==> config.mk <==
export PLATFORM = ihp-sg13g2
export DESIGN_NAME = mem_loader_flat
export DESIGN_NICKNAME = d
export VERILOG_FILES = /design/src/rtl/mem_loader_pkg.sv /design/src/rtl/mem_loader_if.sv /design/src/rtl/mem_loader.sv /design/src/flat_wrapper.sv
export SDC_FILE = /design/constraint.sdc
export NUM_CORES = 1
export LEC_CHECK = 0
export BUFFER_PORTS_ARGS = -buffer_cell sg13g2_buf_2
export CAP_MARGIN = 10
export CORE_MARGIN = 22
export CORE_UTILIZATION = 35
export DETAILED_ROUTE_END_ITERATION = 10
export HOLD_SLACK_MARGIN = 0.06
export PLACE_DENSITY = 0.8
export SYNTH_ARGS = -nofsm -noshare
export SYNTH_HDL_FRONTEND = slang
export SYNTH_SLANG_ARGS = --single-unit
==> constraint.sdc <==
create_clock -name clk -period 2.27 [get_ports clk]
set_input_delay 0.454 -clock clk [delete_from_list [all_inputs] [get_ports clk]]
set_output_delay 0.454 -clock clk [all_outputs]
set_load 0.03 [all_outputs]
==> src/rtl/mem_loader_pkg.sv <==
// mem_loader_pkg: shared loader state encoding and word width.
package mem_loader_pkg;
    localparam int WORD_W = 32;
    typedef enum logic [1:0] {LOAD, FILL, RELEASE, RUN} state_t;
endpackage

==> src/rtl/mem_loader_if.sv <==
// mem_loader_if: program-word stream in, IM/DM write port and core control out.
interface mem_loader_if;
    import mem_loader_pkg::*;
    logic              s_valid;
    logic              s_ready;
    logic [WORD_W-1:0] s_data;
    logic              s_last;
    logic              im_we;
    logic              dm_we;
    logic [WORD_W-1:0] mem_addr;
    logic [WORD_W-1:0] mem_wdata;
    logic              core_rst;
    logic              done;
    logic              overflow;
    modport slave (
        input  s_valid, s_data, s_last,
        output s_ready, im_we, dm_we, mem_addr, mem_wdata, core_rst, done, overflow
    );
    modport master (
        output s_valid, s_data, s_last,
        input  s_ready, im_we, dm_we, mem_addr, mem_wdata, core_rst, done, overflow
    );
endinterface

==> src/rtl/mem_loader.sv <==
// mem_loader: streams a program image into IM/DM, zero-fills the rest, then releases the core.
module mem_loader
    import mem_loader_pkg::*;
#(
    parameter int memWords    = 100,
    parameter int RELEASE_CYC = 2
) (
    input  logic        clk,
    input  logic        rst,
    mem_loader_if.slave bus
);
    localparam int AW = $clog2(memWords + 1);
    localparam int CW = (RELEASE_CYC > 1) ? $clog2(RELEASE_CYC) : 1;
    localparam logic [AW-1:0] ADDR_END = AW'(memWords);
    localparam logic [AW-1:0] ADDR_TOP = AW'(memWords - 1);
    localparam logic [CW-1:0] CNT_END  = CW'(RELEASE_CYC - 1);

    state_t        r_state, w_next;
    logic [AW-1:0] r_addr, w_addr;
    logic [CW-1:0] r_cnt;
    logic          r_ovf;
    logic          w_ready, w_we, w_room, w_ovf_set;

    always_comb begin
        w_room    = r_addr < ADDR_END;
        w_next    = r_state;
        w_addr    = r_addr;
        w_ready   = 1'b0;
        w_we      = 1'b0;
        w_ovf_set = 1'b0;
        case (r_state)
            LOAD: begin
                w_ready = 1'b1;
                if (bus.s_valid) begin
                    w_we      = w_room;
                    w_ovf_set = !w_room;
                    w_addr    = w_room ? r_addr + 1'b1 : r_addr;
                    if (bus.s_last) w_next = (w_addr < ADDR_END) ? FILL : RELEASE;
                end
            end
            FILL: begin
                w_we   = 1'b1;
                w_addr = r_addr + 1'b1;
                if (r_addr == ADDR_TOP) w_next = RELEASE;
            end
            RELEASE: if (r_cnt == CNT_END) w_next = RUN;
            default: ;
        endcase
        // reset must silence the memory port in the very cycle it is asserted
        if (rst) begin
            w_ready = 1'b0;
            w_we    = 1'b0;
        end
    end

    always_ff @(posedge clk) begin
        if (rst) begin
            r_state <= LOAD;
            r_addr  <= '0;
            r_cnt   <= '0;
            r_ovf   <= 1'b0;
        end else begin
            r_state <= w_next;
            r_addr  <= w_addr;
            r_cnt   <= (r_state == RELEASE) ? r_cnt + 1'b1 : '0;
            r_ovf   <= r_ovf | w_ovf_set;
        end
    end

    assign bus.s_ready   = w_ready;
    assign bus.im_we     = w_we;
    assign bus.dm_we     = w_we;
    assign bus.mem_addr  = WORD_W'(r_addr);
    assign bus.mem_wdata = (r_state == LOAD) ? bus.s_data : '0;
    assign bus.core_rst  = rst || (r_state != RUN);
    assign bus.done      = !rst && (r_state == RUN);
    assign bus.overflow  = r_ovf;
endmodule
==> src/flat_wrapper.sv <==
// flat-port wrapper written by rule: the top's interface ports become plain ports
module mem_loader_flat import mem_loader_pkg::*;
#(
    parameter int memWords    = 100,
    parameter int RELEASE_CYC = 2
)
  (clk, rst, bus_s_valid, bus_s_data, bus_s_last, bus_s_ready, bus_im_we, bus_dm_we, bus_mem_addr, bus_mem_wdata, bus_core_rst, bus_done, bus_overflow);
  mem_loader_if bus_i ();
  input  logic clk;
  input  logic rst;
  input wire logic [$bits(bus_i.s_valid)-1:0] bus_s_valid;
  input wire logic [$bits(bus_i.s_data)-1:0] bus_s_data;
  input wire logic [$bits(bus_i.s_last)-1:0] bus_s_last;
  output wire logic [$bits(bus_i.s_ready)-1:0] bus_s_ready;
  output wire logic [$bits(bus_i.im_we)-1:0] bus_im_we;
  output wire logic [$bits(bus_i.dm_we)-1:0] bus_dm_we;
  output wire logic [$bits(bus_i.mem_addr)-1:0] bus_mem_addr;
  output wire logic [$bits(bus_i.mem_wdata)-1:0] bus_mem_wdata;
  output wire logic [$bits(bus_i.core_rst)-1:0] bus_core_rst;
  output wire logic [$bits(bus_i.done)-1:0] bus_done;
  output wire logic [$bits(bus_i.overflow)-1:0] bus_overflow;
  assign bus_i.s_valid = bus_s_valid;
  assign bus_i.s_data = bus_s_data;
  assign bus_i.s_last = bus_s_last;
  assign bus_s_ready = bus_i.s_ready;
  assign bus_im_we = bus_i.im_we;
  assign bus_dm_we = bus_i.dm_we;
  assign bus_mem_addr = bus_i.mem_addr;
  assign bus_mem_wdata = bus_i.mem_wdata;
  assign bus_core_rst = bus_i.core_rst;
  assign bus_done = bus_i.done;
  assign bus_overflow = bus_i.overflow;
  mem_loader #(.memWords(memWords), .RELEASE_CYC(RELEASE_CYC)) u_core (.clk(clk), .rst(rst), .bus(bus_i));
endmodule
==> results_dict.tcl, run 1 <==
set metrics [dict create \
    core_mm2 0.004380 \
    synth_top_area_share_pct 32.67 \
    ant_nets 0 \
    powerDensity_mw_per_mm2 212.8 \
    ys_seq_area_share_pct 32.67 \
    die_w_um 112.6 \
    drtIter0Drc 38 \
    cpMostUsedCell "buf_1" \
    cts_setup_buffers 0 \
    multi_input_area_um2 832.8 \
    grt_usage_pct 5.994 \
    cts_resized 0 \
    fmaxAchievable_mhz 567.4 \
    synthTopCellsByArea "dfrbpq_1, and2_1, buf_1" \
    hp-class "reg2reg" \
    slew_violations 0 \
    path_max_fanout 8 \
    cp_slowest_stage_delay_ns 0.23 \
    ys_seq_elements 11 \
    critical-path-top-delay-family "buffers and inverters" \
    combinationalPowerShare_pct 34.7 \
    cts_tree "built" \
    max-clock-path-buffers 2 \
    min_period_ns 1.762 \
    crit_path_start_kind "register" \
    drv_fanout 0 \
    antenna_found_initial 0 \
    dieArea_mm2 0.01269 \
    min_period_over_period_pct 77.64 \
    slew_headroom_pct 93.35 \
    wirelength_um 5506 \
    globalplace.congestion 0.5924 \
    p_int_mw 0.3593 \
    p_clk_share_pct 13.0 \
    root_buffer "buf_2" \
    dpl_cell_area_mm2 0.002420 \
    rsz0062_at_grt "no" \
    drc 0 \
    worst_path_max_delay_cell "dfrbpq_1" \
    holdBufCountCts 0 \
    p_leak_nw 128.7 \
    drtPass1Iterations 4 \
    cp.required_ns 1.82 \
    grt_pass1_wl_um 7876 \
    critical_path_class "reg2out" \
    vias_per_cell 4.504 \
    finalHoldViolations 0 \
    yosys.area.top_type "dfrbpq_1" \
    outcome "finished, final reports clean" \
    synthToLayoutAreaGrowth_pct 48.73 \
    swShare_pct 31.15 \
    grt_max_degree 9 \
    postSynthCellCount 136 \
    finalSetupViolCount 0 \
    htree_levels 1 \
    crit_chain "buf_1 > nor2_1 > buf_1 > buf_1 > and2_1 > buf_2" \
    p_seq_share_pct 52.3 \
    vias 1027 \
    netlist_area_mm2 0.001649 \
    arrival_ns 1.31 \
    avgSynthCellArea_um2 12.13 \
    cp-end-kind "output pin" \
    port-buffer-count 80 \
    grt_pass1_vias 1025 \
    p_sw_mw 0.1626 \
    clkLatencyLatePin_ns 0.16 \
    crit_buf_inv 4 \
    hpwl_um 4972 \
    fp.dieH_um 112.6 \
    antennaDiodeCount 0 \
    yosysWarnings 1 \
    cts_buffers 3 \
    grt_overflow_total 0 \
    row_count 17 \
    cts_sinks 11 \
    design_area_mm2 0.002453 \
    fillerInstances 284 \
    synthDistinctLibCells 28 \
    drive_gt1_share_pct 37.72 \
    vdd_drop_max_v 0.001633 \
    start_util_pct 37.66 \
    max-cap-violations 0 \
    tap_cells 0 \
    area.sequential_um2 538.9 \
    final_nets 265 \
    clk_pin_slew_ns 0.06 \
    tightest_slew_ns 0.1667 \
    io_pins 106 \
    finClkSkew_ns 0.001563 \
    fin_setup_tns_ns 0 \
    drt-wirelength-per-cell_um 24.15 \
]
worst register-to-register path: stages (launching register included):
cell and delay (ns):
dfrbpq_1 0.25, buf_1 0.18, nor2_1 0.09, nor2_1 0.14, nand2_1 0.16, o21ai_1 0.13
a21oi_1 0.07
state kept, by name, summed over array words and instances (netlist names):
signal / flops
u_core.r_addr: 7
u_core.r_state: 2
u_core.bus.overflow: 1
u_core.r_cnt: 1
per-layer routing:
layer	vias up	wire length (µm)	track usage [%]
Metal3	13	2079	7.899
Metal4	0	54	0
Metal5	-	0	0
Metal2	449	3372	17.33
Metal1	565	-	-
stage by stage:
step / power, mW / hold slack, ns / utilization (%) / setup WS [ns] / cells
6_report: 0.5221 / 0.2672 / 56.01 / 0.5075 / 228
5_1_grt: 0.5446 / 0.2847 / 56.01 / 0.3858 / 228
4_1_cts: 0.5231 / 0.2696 / 56.01 / 0.4952 / 228
3_5_place_dp: 0.4570 / 0.2504 / 55.26 / 0.6973 / 224
3_3_place_gp: 0.4556 / 0.2489 / 55.26 / 0.7242 / 224
2_1_floorplan: 0.3992 / 0.2310 / - / 0.6342 / 170
placed cells by master (no fill, tap or decap), drive strengths merged, types with 3 or more instances in the layout:
| master | count |
|---|---|
| nor3 | 9 |
| and2 | 33 |
| nor2 | 14 |
| o21ai | 3 |
| buf | 90 |
| a21oi | 5 |
| inv | 3 |
| dfrbpq | 11 |
| nand2 | 6 |
| tiehi | 11 |
| tielo | 25 |
final timing paths:
path	endpoint	slack, ns	startpoint	cells past startpoint
worst max-delay path	bus_mem_wdata[8]	0.51	u_core.r_state[0]	6
worst min-delay path	u_core.r_cnt	0.27	u_core.r_cnt	1
worst max register to register	u_core.r_addr[6]	1.14	u_core.r_state[0]	6
worst min register to register	u_core.r_cnt	0.27	u_core.r_cnt	1
cells in the mapped netlist:
library cell	n
and4_2	1
a22oi_1	1
nand3_1	2
dfrbpq_1	11
xnor2_1	1
and4_1	1
buf_4	1
a21oi_1	5
mux2_1	1
tiehi	1
nor4_1	2
buf_1	29
xor2_1	2
nand2b_1	2
nor3_1	8
mux2_2	1
and2_1	33
or3_1	1
or2_1	1
nor2_1	14
tielo	1
nor3_2	1
nand2_1	6
a221oi_1	1
o21ai_1	3
buf_2	3
inv_1	2
nor2b_1	1
power groups by stage:
| stage | logic (mW) | registers, mW | clock network [mW] |
|---|---|---|---|
| after detailed placement | 0.179 | 0.278 | 0 |
| final | 0.181 | 0.273 | 0.0681 |
| after global routing | 0.194 | 0.273 | 0.0774 |
| after floorplan | 0.118 | 0.281 | 0 |
| after global placement | 0.178 | 0.278 | 0 |
| after CTS | 0.180 | 0.273 | 0.0709 |
logic make-up (layout without fill, tap and decap cells):
kind of cell	Yosys count	after routing	share of synthesized area (%)
multiplexers	2	2	2.310
other	2	36	0.8801
AO/OA/AOI/OAI	10	10	5.938
AND/OR/NAND/NOR	73	73	39.60
flip-flops	11	11	32.67
XOR/XNOR	3	3	2.640
buffers and inverters	35	93	15.95
cell type report:
| class | instances | share of cell area (%) |
|---|---|---|
| Tie cell | 36 | 10.65 |
| Timing Repair Buffer | 87 | 31.66 |
| Sequential cell | 11 | 21.97 |
| Inverter | 2 | 0.4438 |
| Clock buffer | 3 | 1.109 |
| Multi-Input combinational cell | 88 | 33.95 |
| Clock inverter | 1 | 0.2219 |
Power figures use the tool's default switching activity.
==> run 2, diff against run 1 <==
Settings changed: CORE_UTILIZATION 35 to 34, PLACE_DENSITY 0.8 to 0.81.
Clock period 2.27 ns to 1.6 ns, I/O delays scaled along.
==> results_dict.tcl, run 2 (synthesis gave the netlist of run 1 again) <==
set metrics [dict create \
    cts_tree "built" \
    antennaDiodeCount 0 \
    total_power_mw 0.7414 \
    max-cap-violations 0 \
    drt-wirelength-per-cell_um 24.19 \
    hp-start "u_core.r_cnt" \
    area.sequential_um2 538.9 \
    outcome "finished, final reports clean" \
    row_count 18 \
    grt_pass1_wl_um 7646 \
    hp-class "reg2reg" \
    vias_per_cell 4.620 \
    io_pins 106 \
    tightest_slew_ns 0.1903 \
    critical_path_class "reg2out" \
    drv_fanout 0 \
    crit_start "u_core.r_addr[4]" \
    antenna_found_initial 0 \
    top_regs "u_core.r_addr x7, u_core.r_state x2" \
    fillerInstances 300 \
    root_buffer "buf_2" \
    cp-end-kind "output pin" \
    grt_max_degree 9 \
    cts_buffers 3 \
    drive_gt1_share_pct 37.55 \
    reg2reg_from "u_core.r_addr[4]" \
    drc 0 \
    crit_path_start_kind "register" \
    dieArea_mm2 0.01292 \
    wirelength_um 5539 \
    arrival_ns 1.10 \
    mostFrequentLayoutCell "buf_2" \
    die_w_um 113.7 \
    p_leak_nw 151.0 \
    min_period_ns 1.418 \
    cts_sinks 11 \
    min_period_over_period_pct 88.65 \
    top_register "u_core.r_addr" \
    tap_cells 0 \
    vias 1058 \
    clkLatencyLatePin_ns 0.16 \
    largest_reg_flops 7 \
    synthToLayoutAreaGrowth_pct 49.18 \
    drtIter0Drc 59 \
    final_nets 266 \
    grt_overflow_total 0 \
    powerDensity_mw_per_mm2 301.3 \
    mostFrequentLayoutCells "buf_2, and2_1, tielo" \
    slew_violations 0 \
    start_util_pct 35.07 \
    finalSetupViolCount 0 \
    fin_setup_tns_ns 0 \
    slew_headroom_pct 92.41 \
    r2r_setup_slack_ns 0.50 \
    cp.required_ns 1.28 \
    drtPass1Iterations 4 \
    multi_input_area_um2 832.8 \
    port-buffer-count 80 \
    finClkSkew_ns 0.002418 \
    grt_usage_pct 5.734 \
    vdd_drop_max_v 0.002872 \
    holdBufCountCts 0 \
    fp.dieH_um 113.7 \
    whs_ns 0.2631 \
    fmaxAchievable_mhz 705.0 \
    grt_pass1_vias 1010 \
    clk_pin_slew_ns 0.06 \
    globalplace.congestion 0.5895 \
    path_max_fanout 8 \
    ant_nets 0 \
    rsz0062_at_grt "no" \
    finalHoldViolations 0 \
    max-clock-path-buffers 2 \
    hpwl_um 4990 \
    core_mm2 0.004703 \
    htree_levels 1 \
]
-- run 2: critical path, stage by stage, from the launching register on --
cell and delay (ns):
dfrbpq_1 0.25, nor3_2 0.14, or3_1 0.14, nand2_1 0.11, nor2_1 0.12, buf_2 0.16
-- run 2: where the power goes --
part	internal (mW)	switching [mW]	total [mW]
sequential	0.380	0.00795	0.388
combinational	0.0906	0.168	0.258
clock	0.0393	0.0554	0.0948
-- run 2: area by class of cell --
class	count	share of cell area, %
Multi-Input combinational cell	88	33.85
Timing Repair Buffer	88	31.86
Sequential cell	11	21.90
Tie cell	36	10.62
Clock buffer	3	1.106
Inverter	2	0.4425
Clock inverter	1	0.2212
-- run 2: path summary, 6_finish.rpt --
| path | to | depth (start not counted) |
|---|---|---|
| setup reg to reg | u_core.r_addr[3] | 6 |
| hold reg to reg | u_core.r_cnt | 1 |
| setup / recovery | bus_im_we | 5 |
| hold / removal | u_core.r_cnt | 1 |
-- run 2: repair_timing --
item,4_1_cts,5_1_grt
setup buffers,0,1
gates resized for setup,0,0
endpoints found under the setup margin,0,2
-- run 2: metal layers --
metal,routed length (µm),part of all wire (%),GRT usage (%)
Metal2,3586,65,17.55
Metal3,1843,33,6.870
Metal4,108,1.9,0
Metal5,0,0,0
-- run 2: through the flow --
stage	instances	utilization, %	instance area, µm²	setup WS, ns
finish	229	52.31	2460	0.1816
floorplan	170	-	1896	0.1021
global route	229	52.31	2460	0.05924
CTS	228	52.16	2453	0.09953
detailed placement	224	51.47	2420	0.2663
global placement	224	51.47	2420	0.3261
